The PDK used here is ASAP7 with modified .lib files: the timing, capacitance and power values were changed, while the .lef, .gds and wire RC files are unchanged. All results below are for the modified .lib, and differ from what the original PDK gives.

### src/rtl/riscv_pkg.sv
// Shared fetch-path types and constants.
package riscv_pkg;

  localparam int unsigned XLEN        = 32;
  localparam int unsigned INSTR_WIDTH = 32;
  localparam int unsigned PC_STEP     = 4;
  localparam logic [INSTR_WIDTH-1:0] NOP_INSTR = 32'h00000013;

  typedef struct packed {
    logic [XLEN-1:0]        pc;
    logic [INSTR_WIDTH-1:0] instr;
  } fetch_entry_t;

endpackage

### src/rtl/fetch_queue.sv
// In-order fetch queue of (pc, instr) entries; flush dominates push and pop.
module fetch_queue
  import riscv_pkg::*;
#(
  parameter int unsigned DEPTH = 2,
  localparam int unsigned PW = (DEPTH > 1) ? $clog2(DEPTH) : 1,
  localparam int unsigned CW = $clog2(DEPTH + 1)
) (
  input  logic          clk,
  input  logic          rst,
  input  logic          push,
  input  logic          pop,
  input  logic          flush,
  input  fetch_entry_t  wdata,
  output fetch_entry_t  head,
  output logic          full,
  output logic          empty,
  output logic [CW-1:0] count
);

  fetch_entry_t    mem [DEPTH];
  logic [PW-1:0]   wr_ptr;
  logic [PW-1:0]   rd_ptr;
  logic            do_push;
  logic            do_pop;

  assign full    = (count == CW'(DEPTH));
  assign empty   = (count == '0);
  assign do_push = push && !flush && (!full || pop);
  assign do_pop  = pop && !flush && !empty;
  assign head    = mem[rd_ptr];

  // Storage carries no reset; count and pointers define what is valid.
  always_ff @(posedge clk) begin
    if (do_push) mem[wr_ptr] <= wdata;
  end

  always_ff @(posedge clk) begin
    if (rst || flush) begin
      wr_ptr <= '0;
      rd_ptr <= '0;
      count  <= '0;
    end else begin
      if (do_push) wr_ptr <= wr_ptr + PW'(1);
      if (do_pop)  rd_ptr <= rd_ptr + PW'(1);
      case ({do_push, do_pop})
        2'b10:   count <= count + CW'(1);
        2'b01:   count <= count - CW'(1);
        default: count <= count;
      endcase
    end
  end

endmodule

### src/rtl/fetch_unit.sv
// Fetch stage: owns the PC, drives instruction memory, queues words for decode.
module fetch_unit
  import riscv_pkg::*;
#(
  parameter int unsigned ADDRESS_WIDTH = 32,
  parameter int unsigned DATA_WIDTH    = 32,
  parameter logic [ADDRESS_WIDTH-1:0] RESET_PC = 32'h00000000,
  parameter int unsigned QUEUE_DEPTH   = 2
) (
  input  logic                     clk,
  input  logic                     rst,
  output logic [ADDRESS_WIDTH-1:0] imem_addr,
  input  logic [DATA_WIDTH-1:0]    imem_rd,
  input  logic                     redirect_valid,
  input  logic [ADDRESS_WIDTH-1:0] redirect_target,
  output logic                     out_valid,
  input  logic                     out_ready,
  output logic [DATA_WIDTH-1:0]    out_instr,
  output logic [ADDRESS_WIDTH-1:0] out_pc,
  output logic [ADDRESS_WIDTH-1:0] out_pc_plus4
);

  localparam int unsigned CW = $clog2(QUEUE_DEPTH + 1);

  logic [ADDRESS_WIDTH-1:0] pc_q;
  logic [ADDRESS_WIDTH-1:0] pc_d;
  logic                     push_c;
  logic                     pop_c;
  logic                     q_full;
  logic                     q_empty;
  logic [CW-1:0]            q_count;
  fetch_entry_t             q_wdata;
  fetch_entry_t             q_head;

  assign imem_addr = pc_q;
  assign pop_c     = out_valid && out_ready;
  assign push_c    = !redirect_valid && ((q_count < CW'(QUEUE_DEPTH)) || pop_c);

  assign q_wdata.pc    = XLEN'(pc_q);
  assign q_wdata.instr = INSTR_WIDTH'(imem_rd);

  // Redirect wins; targets are forced to word alignment.
  always_comb begin
    pc_d = pc_q;
    if (redirect_valid) begin
      pc_d = {redirect_target[ADDRESS_WIDTH-1:2], 2'b00};
    end else if (push_c) begin
      pc_d = pc_q + ADDRESS_WIDTH'(PC_STEP);
    end
  end

  always_ff @(posedge clk) begin
    if (rst) pc_q <= RESET_PC;
    else     pc_q <= pc_d;
  end

  fetch_queue #(.DEPTH(QUEUE_DEPTH)) u_queue (
    .clk   (clk),
    .rst   (rst),
    .push  (push_c),
    .pop   (pop_c),
    .flush (redirect_valid),
    .wdata (q_wdata),
    .head  (q_head),
    .full  (q_full),
    .empty (q_empty),
    .count (q_count)
  );

  assign out_valid    = !q_empty;
  assign out_instr    = DATA_WIDTH'(q_head.instr);
  assign out_pc       = ADDRESS_WIDTH'(q_head.pc);
  assign out_pc_plus4 = out_pc + ADDRESS_WIDTH'(PC_STEP);

  a_full_consistent: assert property (@(posedge clk) disable iff (rst)
    q_full == (q_count == CW'(QUEUE_DEPTH)));

endmodule

### config.mk
export PLATFORM = asap7
export DESIGN_NAME = fetch_unit
export DESIGN_NICKNAME = d
export VERILOG_FILES = /design/src/rtl/riscv_pkg.sv /design/src/rtl/fetch_queue.sv /design/src/rtl/fetch_unit.sv
export SDC_FILE = /design/constraint.sdc
export NUM_CORES = 1
export LEC_CHECK = 0
export CAP_MARGIN = 20
export CORE_ASPECT_RATIO = 0.9
export CORE_MARGIN = 2.5
export CORE_UTILIZATION = 41
export CORNER = TC
export CTS_BUF_LIST = BUFx2_ASAP7_75t_R BUFx4_ASAP7_75t_R BUFx8_ASAP7_75t_R
export DETAILED_ROUTE_END_ITERATION = 10
export DONT_BUFFER_PORTS = 1
export SETUP_SLACK_MARGIN = 10.0
export SLEW_MARGIN = 30
export SYNTH_ARGS = -nofsm -noshare
export SYNTH_HDL_FRONTEND = slang
export SYNTH_SLANG_ARGS = --single-unit
export TC_NLDM_LIB_FILES = /design/modified/asap7sc7p5t_AO_RVT_TT_nldm_211120.lib /design/modified/asap7sc7p5t_INVBUF_RVT_TT_nldm_220122.lib /design/modified/asap7sc7p5t_OA_RVT_TT_nldm_211120.lib /design/modified/asap7sc7p5t_SIMPLE_RVT_TT_nldm_211120.lib /design/modified/asap7sc7p5t_SEQ_RVT_TT_nldm_220123.lib
### constraint.sdc
# times in ps, capacitances in fF
create_clock -name clk -period 240 [get_ports clk]
set_input_delay 36 -clock clk [delete_from_list [all_inputs] [get_ports clk]]
set_output_delay 36 -clock clk [all_outputs]
set_load 1 [all_outputs]
### asap7_excerpts/config.mk
# From asap7/config.mk (excerpt)
# A value set with ?= is a default, which the design's own settings replace.
export DONT_USE_CELLS          = *x1p*_ASAP7* *xp*_ASAP7*
export DONT_USE_CELLS          += SDF* ICG*
export IO_PLACER_H             ?= M4
export IO_PLACER_V             ?= M5
export PLACE_DENSITY ?= 0.60
export MIN_ROUTING_LAYER       ?= M2
export MIN_CLK_ROUTING_LAYER   ?= M4
export MAX_ROUTING_LAYER       ?= M7
### asap7_excerpts/tech.lef
# From asap7/lef/asap7_tech_1x_201209.lef (excerpt)
LAYER M2
  TYPE ROUTING ;
  DIRECTION HORIZONTAL ;
  WIDTH 0.018 ;
  PITCH 0.045 0.036 ;
END M2
LAYER M3
  TYPE ROUTING ;
  DIRECTION VERTICAL ;
  PITCH 0.036 ;
  WIDTH 0.018 ;
END M3
LAYER M4
  TYPE ROUTING ;
  DIRECTION HORIZONTAL ;
  PITCH 0.048 ;
  WIDTH 0.024 ;
END M4
LAYER M5
  TYPE ROUTING ;
  DIRECTION VERTICAL ;
  PITCH 0.048 ;
  WIDTH 0.024 ;
END M5
LAYER M6
  TYPE ROUTING ;
  DIRECTION HORIZONTAL ;
  PITCH 0.064 ;
  WIDTH 0.032 ;
END M6
LAYER M7
  TYPE ROUTING ;
  DIRECTION VERTICAL ;
  PITCH 0.064 ;
  WIDTH 0.032 ;
  TYPE ROUTING ;
  DIRECTION VERTICAL ;
END M7
# From asap7/lef/asap7sc7p5t_28_R_1x_220121a.lef (excerpt)
SITE asap7sc7p5t
  CLASS CORE ;
  SIZE 0.054 BY 0.270 ;
END asap7sc7p5t
### asap7_excerpts/setRC.tcl
# From asap7/setRC.tcl (excerpt)
# kohm/um and fF/um, for estimates until the routed wires are extracted.
set_layer_rc -layer M2 -resistance 4.62311E-02 -capacitance 1.84542E-01
set_layer_rc -layer M3 -resistance 3.63251E-02 -capacitance 1.53955E-01
set_layer_rc -layer M4 -resistance 2.03083E-02 -capacitance 1.89434E-01
set_layer_rc -layer M5 -resistance 1.93005E-02 -capacitance 1.71593E-01
set_layer_rc -layer M6 -resistance 1.18619E-02 -capacitance 1.76146E-01
set_layer_rc -layer M7 -resistance 1.25311E-02 -capacitance 1.47030E-01
set_wire_rc -signal -resistance 3.23151E-02 -capacitance 1.73323E-01
set_wire_rc -clock -resistance 5.13971E-02 -capacitance 1.44549E-01
### asap7_excerpts/modified/cells.lib
/* Modified .lib (not the original ASAP7 values) */
/* Excerpt of the modified library that the flow read. Cells: for some kinds of gate, the type with
   the most instances after synthesis. It also covers part of the worst setup path after layout.
   Some of that path's arcs have their delay table, with only the index points near the path's slews
   and loads. Of an arc's conditions, only those that set its delay on the path are kept. The other
   tables are samples, cut to their first index points. All files have the units and conditions of
   the first. Everything else is left out. */
/* /design/modified/asap7sc7p5t_AO_RVT_TT_nldm_211120.lib (modified) */
library (asap7sc7p5t_AO_RVT_TT_nldm_211120) {
  delay_model : table_lookup;
  capacitive_load_unit (1,ff);
  leakage_power_unit : "1pW";
  time_unit : "1ps";
  voltage_unit : "1V";
  nom_voltage : 0.7;
  lu_table_template (delay_template_7x7_x1) {
    variable_1 : input_net_transition;
    variable_2 : total_output_net_capacitance;
  }
  cell (AO21x1_ASAP7_75t_R) {
    area : 0.08748;
    leakage_power () {
      value : 165.013;
    }
    pin (Y) {
      direction : output;
      function : "(A1 * A2) + (B)";
      timing () {
        related_pin : "A1";
        timing_sense : positive_unate;
        timing_type : combinational;
        cell_rise (delay_template_7x7_x1) {
          index_1 ("5, 10");
          index_2 ("0.72, 1.44, 2.88");
          values ( \
            "12.1165, 14.4947, 18.816", \
            "12.9216, 15.2986, 19.616" \
          );
        }
      }
    }
    pin (A1) {
      direction : input;
      capacitance : 0.639429;
    }
    pin (A2) {
      direction : input;
      capacitance : 0.655523;
    }
    pin (B) {
      direction : input;
      capacitance : 0.656348;
    }
  }
}
/* /design/modified/asap7sc7p5t_INVBUF_RVT_TT_nldm_220122.lib (modified) */
library (asap7sc7p5t_INVBUF_RVT_TT_nldm_211120) {
  lu_table_template (delay_template_7x7_x1) {
    variable_1 : input_net_transition;
    variable_2 : total_output_net_capacitance;
  }
  cell (BUFx2_ASAP7_75t_R) {
    area : 0.0729;
    leakage_power () {
      value : 278.309;
    }
    pin (Y) {
      direction : output;
      function : "A";
    }
    pin (A) {
      direction : input;
      capacitance : 0.673192;
    }
  }
  cell (BUFx6f_ASAP7_75t_R) {
    area : 0.1458;
    pin (Y) {
      direction : output;
      function : "A";
      timing () {
        related_pin : "A";
        timing_sense : positive_unate;
        timing_type : combinational;
        cell_fall (delay_template_7x7_x1) {
          index_1 ("40, 80");
          index_2 ("2.88, 5.76, 11.52");
          values ( \
            "26.7282, 29.0103, 32.831", \
            "34.8669, 37.351, 41.3312" \
          );
        }
      }
    }
    pin (A) {
      direction : input;
      capacitance : 1.51562;
    }
  }
  cell (INVx1_ASAP7_75t_R) {
    area : 0.04374;
    leakage_power () {
      value : 95.667;
    }
    pin (Y) {
      direction : output;
      function : "!A";
      timing () {
        related_pin : "A";
        timing_sense : negative_unate;
        timing_type : combinational;
        cell_rise (delay_template_7x7_x1) {
          index_1 ("5, 10, 20");
          index_2 ("0.72, 1.44, 2.88");
          values ( \
            "7.11436, 10.1365, 16.0428", \
            "8.96034, 11.9644, 17.8323", \
            "11.941, 15.7267, 21.7995" \
          );
        }
      }
    }
    pin (A) {
      direction : input;
      capacitance : 0.793508;
    }
  }
}
/* /design/modified/asap7sc7p5t_OA_RVT_TT_nldm_211120.lib (modified) */
library (asap7sc7p5t_OA_RVT_TT_nldm_211120) {
  lu_table_template (delay_template_7x7_x1) {
    variable_1 : input_net_transition;
    variable_2 : total_output_net_capacitance;
  }
  power_lut_template (power_template_7x7_x1) {
    variable_1 : input_transition_time;
    variable_2 : total_output_net_capacitance;
  }
  cell (OA21x2_ASAP7_75t_R) {
    area : 0.10206;
    leakage_power () {
      value : 396.543;
    }
    pin (Y) {
      direction : output;
      function : "(A1 * B) + (A2 * B)";
      internal_power () {
        related_pin : "B";
        when : "(!A1 * A2)";
        rise_power (power_template_7x7_x1) {
          index_1 ("5, 10");
          index_2 ("1.44, 2.88");
          values ( \
            "0.221405, 0.232105", \
            "0.216685, 0.227062" \
          );
        }
      }
    }
    pin (A1) {
      direction : input;
      capacitance : 0.571325;
    }
    pin (A2) {
      direction : input;
      capacitance : 0.602438;
    }
    pin (B) {
      direction : input;
      capacitance : 0.589834;
    }
  }
  cell (OAI21x1_ASAP7_75t_R) {
    area : 0.11664;
    pin (Y) {
      direction : output;
      function : "(!A1 * !A2) + (!B)";
      timing () {
        related_pin : "B";
        timing_sense : negative_unate;
        timing_type : combinational;
        when : "(!A1 * A2)";
        cell_rise (delay_template_7x7_x1) {
          index_1 ("10, 20");
          index_2 ("0.72, 1.44, 2.88");
          values ( \
            "6.76625, 8.21058, 10.8057", \
            "8.95376, 10.9261, 14.1406" \
          );
        }
      }
    }
    pin (A1) {
      direction : input;
      capacitance : 1.14577;
    }
    pin (A2) {
      direction : input;
      capacitance : 0.981072;
    }
    pin (B) {
      direction : input;
      capacitance : 1.28821;
    }
  }
}
/* /design/modified/asap7sc7p5t_SIMPLE_RVT_TT_nldm_211120.lib (modified) */
library (asap7sc7p5t_SIMPLE_RVT_TT_nldm_211120) {
  lu_table_template (delay_template_7x7_x1) {
    variable_1 : input_net_transition;
    variable_2 : total_output_net_capacitance;
  }
  power_lut_template (power_template_7x7_x1) {
    variable_1 : input_transition_time;
    variable_2 : total_output_net_capacitance;
  }
  cell (AND2x2_ASAP7_75t_R) {
    area : 0.08748;
    leakage_power () {
      value : 353.495;
    }
    pin (Y) {
      direction : output;
      function : "(A * B)";
    }
    pin (A) {
      direction : input;
      capacitance : 0.594491;
    }
    pin (B) {
      direction : input;
      capacitance : 0.647376;
    }
  }
  cell (AND5x2_ASAP7_75t_R) {
    area : 0.2916;
    pin (Y) {
      direction : output;
      function : "(A * B * C * D * E)";
      timing () {
        related_pin : "C";
        timing_sense : positive_unate;
        timing_type : combinational;
        cell_rise (delay_template_7x7_x1) {
          index_1 ("10, 20, 40, 80");
          index_2 ("5.76, 11.52");
          values ( \
            "31.3814, 39.7828", \
            "32.7677, 41.1684", \
            "35.2172, 43.6171", \
            "39.1181, 47.7053" \
          );
        }
      }
    }
    pin (A) {
      direction : input;
      capacitance : 1.22682;
    }
    pin (B) {
      direction : input;
      capacitance : 1.16723;
    }
    pin (C) {
      direction : input;
      capacitance : 1.20272;
    }
    pin (D) {
      direction : input;
      capacitance : 1.16557;
    }
    pin (E) {
      direction : input;
      capacitance : 1.14997;
    }
  }
  cell (NAND2x1_ASAP7_75t_R) {
    area : 0.08748;
    leakage_power () {
      value : 168.786;
    }
    pin (Y) {
      direction : output;
      function : "(!A) + (!B)";
      timing () {
        related_pin : "A";
        timing_sense : negative_unate;
        timing_type : combinational;
        cell_rise (delay_template_7x7_x1) {
          index_1 ("5, 10, 20");
          index_2 ("0.72, 1.44, 2.88");
          values ( \
            "6.74512, 8.67185, 12.4298", \
            "7.86013, 9.8501, 13.5955", \
            "10.238, 12.1904, 15.9823" \
          );
        }
      }
      internal_power () {
        related_pin : "B";
        rise_power (power_template_7x7_x1) {
          index_1 ("5, 10, 20");
          index_2 ("0.72, 1.44");
          values ( \
            "0.285026, 0.296364", \
            "0.273812, 0.282696", \
            "0.26272, 0.269479" \
          );
        }
      }
    }
    pin (A) {
      direction : input;
      capacitance : 1.29714;
    }
    pin (B) {
      direction : input;
      capacitance : 1.29733;
    }
  }
  cell (NOR2x1_ASAP7_75t_R) {
    area : 0.08748;
    leakage_power () {
      value : 208.44;
    }
    pin (Y) {
      direction : output;
      function : "(!A * !B)";
      timing () {
        related_pin : "A";
        timing_sense : negative_unate;
        timing_type : combinational;
        cell_rise (delay_template_7x7_x1) {
          index_1 ("5, 10");
          index_2 ("0.72, 1.44");
          values ( \
            "6.45732, 8.40936", \
            "7.50346, 9.4709" \
          );
        }
      }
    }
    pin (A) {
      direction : input;
      capacitance : 0.961306;
    }
    pin (B) {
      direction : input;
      capacitance : 0.976493;
    }
  }
  cell (OR2x2_ASAP7_75t_R) {
    area : 0.08748;
    leakage_power () {
      value : 177.219;
    }
    pin (Y) {
      direction : output;
      function : "(A) + (B)";
    }
    pin (A) {
      direction : input;
      capacitance : 0.582725;
    }
    pin (B) {
      direction : input;
      capacitance : 0.598879;
    }
  }
  cell (OR3x1_ASAP7_75t_R) {
    area : 0.08748;
    pin (Y) {
      direction : output;
      function : "(A) + (B) + (C)";
      timing () {
        related_pin : "A";
        timing_sense : positive_unate;
        timing_type : combinational;
        cell_fall (delay_template_7x7_x1) {
          index_1 ("5, 10");
          index_2 ("0.72, 1.44");
          values ( \
            "19.8243, 22.5921", \
            "20.6249, 23.3936" \
          );
        }
      }
    }
    pin (A) {
      direction : input;
      capacitance : 0.680235;
    }
    pin (B) {
      direction : input;
      capacitance : 0.636021;
    }
    pin (C) {
      direction : input;
      capacitance : 0.63635;
    }
  }
  cell (TIELOx1_ASAP7_75t_R) {
    area : 0.04374;
    leakage_power () {
      value : 2.86417;
    }
    pin (L) {
      direction : output;
      function : "0";
    }
  }
  cell (XNOR2x2_ASAP7_75t_R) {
    area : 0.16038;
    leakage_power () {
      value : 383.19;
    }
    pin (Y) {
      direction : output;
      function : "(A * B) + (!A * !B)";
      timing () {
        related_pin : "B";
        timing_sense : negative_unate;
        timing_type : combinational;
        when : "!A";
        cell_fall (delay_template_7x7_x1) {
          index_1 ("20, 40, 80");
          index_2 ("1.44, 2.88");
          values ( \
            "43.5915, 47.7466", \
            "48.0645, 52.2141", \
            "54.4819, 58.6015" \
          );
        }
      }
    }
    pin (A) {
      direction : input;
      capacitance : 1.33254;
    }
    pin (B) {
      direction : input;
      capacitance : 1.28828;
    }
  }
}
/* /design/modified/asap7sc7p5t_SEQ_RVT_TT_nldm_220123.lib (modified) */
library (asap7sc7p5t_SEQ_RVT_TT_nldm_220123) {
  lu_table_template (delay_template_7x7) {
    variable_1 : input_net_transition;
    variable_2 : total_output_net_capacitance;
  }
  power_lut_template (passive_power_template_7x1) {
    variable_1 : input_transition_time;
  }
  cell (DFFHQNx1_ASAP7_75t_R) {
    area : 0.2916;
    leakage_power () {
      value : 385.958;
    }
    pin (QN) {
      direction : output;
      function : "IQN";
    }
    pin (CLK) {
      direction : input;
      capacitance : 0.617157;
      internal_power () {
        when : "(!D * !QN)";
        fall_power (passive_power_template_7x1) {
          index_1 ("5, 10, 20");
          values ( \
            "0.849279, 0.844199, 0.835469" \
          );
        }
      }
    }
    pin (D) {
      direction : input;
      capacitance : 0.726469;
    }
    ff (IQN,IQNN) {
      clocked_on : "CLK";
      next_state : "!D";
    }
  }
  cell (DFFHQNx3_ASAP7_75t_R) {
    area : 0.32076;
    pin (QN) {
      direction : output;
      function : "IQN";
      timing () {
        related_pin : "CLK";
        timing_sense : non_unate;
        timing_type : rising_edge;
        cell_fall (delay_template_7x7) {
          index_1 ("20, 40");
          index_2 ("2.88, 5.76, 11.52");
          values ( \
            "62.0305, 68.4921, 78.239", \
            "66.6977, 73.1586, 82.9012" \
          );
        }
      }
    }
    pin (CLK) {
      direction : input;
      capacitance : 0.617841;
    }
    pin (D) {
      direction : input;
      capacitance : 0.726284;
    }
    ff (IQN,IQNN) {
      clocked_on : "CLK";
      next_state : "!D";
    }
  }
}
(results with the modified .lib)
# Use of the excerpt's cells after synthesis
# synth_cell_usage
cell_type	count	total_area_um2
DFFHQNx1	159	46.364
OA21x2	137	13.982
NAND2x1	116	10.148
INVx1	98	4.287
AO21x1	89	7.786
AND2x2	68	5.949
BUFx2	57	4.155
NOR2x1	52	4.549
OR2x2	35	3.062
OR3x1	29	2.537
XNOR2x2	22	3.528
OAI21x1	8	0.933
BUFx6f	6	0.875
AND5x2	1	0.292
TIELOx1	1	0.044
other types (26)	109	12.626
total	987	121.116

# Cell delays on the worst setup path of the routed design
# Extracted parasitics: loads include the wires, and delays are computed at the effective capacitance, not at the whole load.
# layout_launch
kind	flip-flop to output port
launch_clk_at_ps	86.5
# layout_arcs
cell_type	pins	edges	input_wire_delay_ps	in_slew_ps	fanout	output_load_fF	cell_delay_ps
DFFHQNx3	CLK -> QN	rise -> fall	0.0	23.9	7	11.47	78.6
BUFx6f	A -> Y	fall -> fall	0.3	44.5	2	1.62	26.6
OR3x1	A -> Y	fall -> fall	0.1	7.8	1	1.32	22.6
OAI21x1	B -> Y	fall -> rise	0.1	12.4	2	1.77	9.5
AND4x2	C -> Y	rise -> rise	0.1	22.3	5	7.20	33.6
AND5x2	C -> Y	rise -> rise	2.8	30.0	4	6.46	34.3
XNOR2x2	B -> Y	rise -> fall	0.6	26.0	1	1.77	45.7
# layout_path_end
arrival_time_ps	341.7
t_required_ps	204.0
setup_slack_ps	-137.7

(results with the modified .lib)
==> summary.md <==
The flow ran to the end, but the final reports show violations. The final reports fail on negative setup slack. Worst endpoint required time: 204 ps. The tools report the detailed-routing iteration count for the pre-antenna-repair pass as 4. The maximum net fanout on the critical path is 7.

TritonCTS built the clock tree. Input and output buffers added on the ports amount to 0. In the post-synthesis netlist, the biggest area contributors are DFFHQNx1 38%, OA21x2 12%, NAND2x1 8.4%. In this run the vertical extent of the chip is 21.3 um.

Max-cap violations in this run came to 0. The share of total power dissipated in combinational logic is 26.9%. The deepest level of the CTS H-tree was 4. The proportion of power drawn by flip-flops and latches was 49.2%. The synthesized design contains 159 register bits. The placed wire-length estimate was 2360 um; the detailed-route via count was 9,725. The run gives 7.90% as the overall track demand over capacity in global routing. The proportion of power drawn by the clock network was 23.9%.

In the final design database the tool counted 1,393 nets. Of the cells placed in the final design, the portion with a size suffix greater than 1 is 54.9%. For the number of warnings printed during yosys synthesis, the log shows 1. The site row count was 59.

The design draws 3.05 mW. Clock-pin slew was measured on the worst setup and hold paths at 24 ps. For the pin with the worst max-slew slack, the measured transition is 160 ps. The per-cell routed wire length was 2.28 um. Measured in cells, the most critical reg-to-reg path has a length of 7. The total of endpoints with negative setup slack in the final report was 99.

The proportion of netlist area held by the largest area contributor was 38.3%; the switching power was 0.850 mW. The tools report the kind of capture point of the worst setup path as an output port. Critical path startpoint category: a flop. The first global-routing pass estimated 4910 um of wire.

The CTS root buffer was BUFx4. Internal power comes to 2.20 mW. The tools report the setup clock skew after layout as 6.84 ps. Setup repair after global routing could not meet its margin everywhere. Each instance of the synthesized netlist takes up on average 0.123 um^2. For this design the ratio of total power to cell area is 19,200 nW/um^2. From synthesis to final layout, the design area changed by 30.9%.

For this run, the register share of the synthesized area comes to 38.3%. The logs give 2 for the buffer levels on the longest clock path and 41 for the number of distinct library cell variants in the gate-level netlist after synthesis. The total congestion overflow is 0, and the number of buffers added by the clock tree synthesis step is 17. After routing the design area is 159 um^2. The tools report the count of final hold-check violations as 0.

The destination of the worst register-to-register timing path is imem_addr[30]. The floorplan step defined a die boundary enclosing 493 um^2. Source of the worst register-to-register timing path: imem_addr[10]. The placed cell count is 1,142, and the mapped cell area is 121 um^2.

The region available for standard cell placement spans 287 um^2. The width of the die works out to 23.1 um. The tools report the number of global-route vias before repair as 8,743. Worst setup slack after layout: -138 ps. The worst path in the final design needs a cycle of 378 ps, including I/O delays and setup. The primary flip-flop cell chosen by synthesis mapping is DFFHQNx1. The most instantiated library cell after synthesis is DFFHQNx1. Net switching is 27.9% of the power.

Classification of the worst setup path: reg -> out. The worst min-delay path category was in -> reg. In this run the tightest slew margin relative to its limit is 50.0%. For this run, the number of standard cells in the final layout without fillers is 1,456. The initial standard-cell utilization of the core is 42.2%, and the clock latency on the worst-skew pair is 86 ps. Once detail routing completed, the nets flagged for antenna violations numbered 0. The worst hold path terminates at imem_addr[16]. The final worst-path cycle share is 157%.

The number of design-rule violations left by the first detailed-router iteration came out at 135. The repair_antennas step left the layout with diodes totalling 0. By count the netlist is led by 159 x DFFHQNx1, 137 x OA21x2, 116 x NAND2x1. The run gives 55 as the largest net degree at the start of global routing. The startpoint identified for the worst hold timing path is redirect_target[16]. The placement-stage cell area is 129 um^2, and the count of mapped cells out of synthesis is 987.

Derived from the worst setup path, the maximum achievable clock frequency is 2650 MHz. The via-per-instance ratio is 6.68, and the TritonCTS sink count is 159. Cells fill 55.2% of the core in the end. On the final layout, the worst hold slack is 5.36 ps.

The setup check on the worst reg-to-reg path leaves a slack of -16 ps. During I/O placement, the number of pins put on the boundary was 197. The number of pins exceeding their max-slew limit in the final report is 0. For this run, asynchronously set or reset flops after synthesis account for 0%. For the final weighted congestion in routability-driven placement, the log shows 0.546. The worst IR drop on VDD is 6.33 mV, and the data arrival at the endpoint of the critical path is 342 ps.

The logs give -54.6 ps for the setup slack at placement and 0 for the number of design rule violations left after detail routing. Leakage power of the design: 280 nW. The tools report the sum of routed wire length over all layers as 3310 um. DFFHQNx1 takes more of the synthesized area than any other cell. Summed over all failing endpoints, the final setup total negative slack is -8947 ps. Along the worst hold path, the cell count comes to 5.
==> power by group through the flow <==
| stage | logic [mW] | clock network [mW] | registers [mW] |
|---|---|---|---|
| 3_5_place_dp | 0.697 | 0 | 1.54 |
| 2_1_floorplan | 0.575 | 0 | 1.54 |
| 4_1_cts | 0.818 | 0.739 | 1.50 |
| 6_report | 0.822 | 0.728 | 1.50 |
| 3_3_place_gp | 0.695 | 0 | 1.54 |
| 5_1_grt | 0.861 | 0.760 | 1.51 |
==> worst max path at each step <==
stage          slack (ps)               end  startpoint  depth (start not counted)
6_report             -138  out_pc_plus4[27]        flop                          6
5_1_grt              -148  out_pc_plus4[27]        flop                          6
4_1_cts              -140  out_pc_plus4[27]        flop                          6
3_5_place_dp          -55  out_pc_plus4[27]        flop                          6
3_3_place_gp          -53  out_pc_plus4[27]        flop                          6
2_1_floorplan         -29  out_pc_plus4[27]        flop                          8
==> metal layers <==
layer / GRT usage, % / vias to the layer above / routed length (um)
M1: - / 3863 / -
M2: 17.7 / 5198 / 1340
M3: 15.3 / 503 / 1520
M4: 3.11 / 157 / 297
M5: 2.43 / 4 / 154
M6: 0 / 0 / 2
M7: 0 / - / 0
==> logic make-up (layout without fill, tap and decap cells) <==
kind of cell,after synthesis,after routing,synth area share (%)
buffers and inverters,176,522,8.76
other,1,6,0.0361
xor gates and xnor gates,32,32,4.35
DFF,159,159,38.3
AOI/OAI and AO/OA,268,268,22.2
and+or+nand+nor,351,351,26.4
==> worst max-delay path: stages, from the launching register on <==
cell      delay [ps]
DFFHQNx3          79
BUFx6f            27
OR3x1             23
OAI21x1            9
AND4x2            34
AND5x2            34
XNOR2x2           46
==> cell usage in the layout (no fill, tap or decap), types with 13 or more instances in the layout <==
cell type / Yosys / routed
AND2x2: 68 / 66
AND3x1: 16 / 14
AO21x1: 89 / 85
BUFx2: 57 / 250
BUFx3: 13 / 100
BUFx6f: 6 / 35
BUFx8: 0 / 16
DFFHQNx1: 159 / 157
INVx1: 98 / 83
INVx2: 0 / 13
NAND2x1: 116 / 113
NOR2x1: 52 / 49
OA21x2: 137 / 137
OR2x2: 35 / 34
OR3x1: 29 / 29
OR4x1: 17 / 16
XNOR2x2: 22 / 22
==> area by class of cell <==
class | instances | area (um^2)
clock buffer | 17 | 2.90
clock inverter | 15 | 2.39
tap | 118 | 3.44
sequential | 159 | 46.4
inverter | 100 | 4.71
multi-input combinational | 651 | 65.1
tie | 6 | 0.262
fill | 1515 | 129
timing repair buffer | 390 | 33.3
==> state kept, by name, indices dropped and copies added (netlist names), named ones only <==
register        count
u_queue.count       2
u_queue.mem       124
u_queue.rd_ptr      1
imem_addr          30
u_queue.wr_ptr      1
==> timing repair <==
action,in CTS,in global routing
setup endpoints to repair,114,122
setup buffers,22,9
cloned,3,0
hold buffers,241,9
resized for setup,75,20
endpoints found under the hold margin,99,10
pin swaps,32,16
Power figures use the tool's default switching activity.
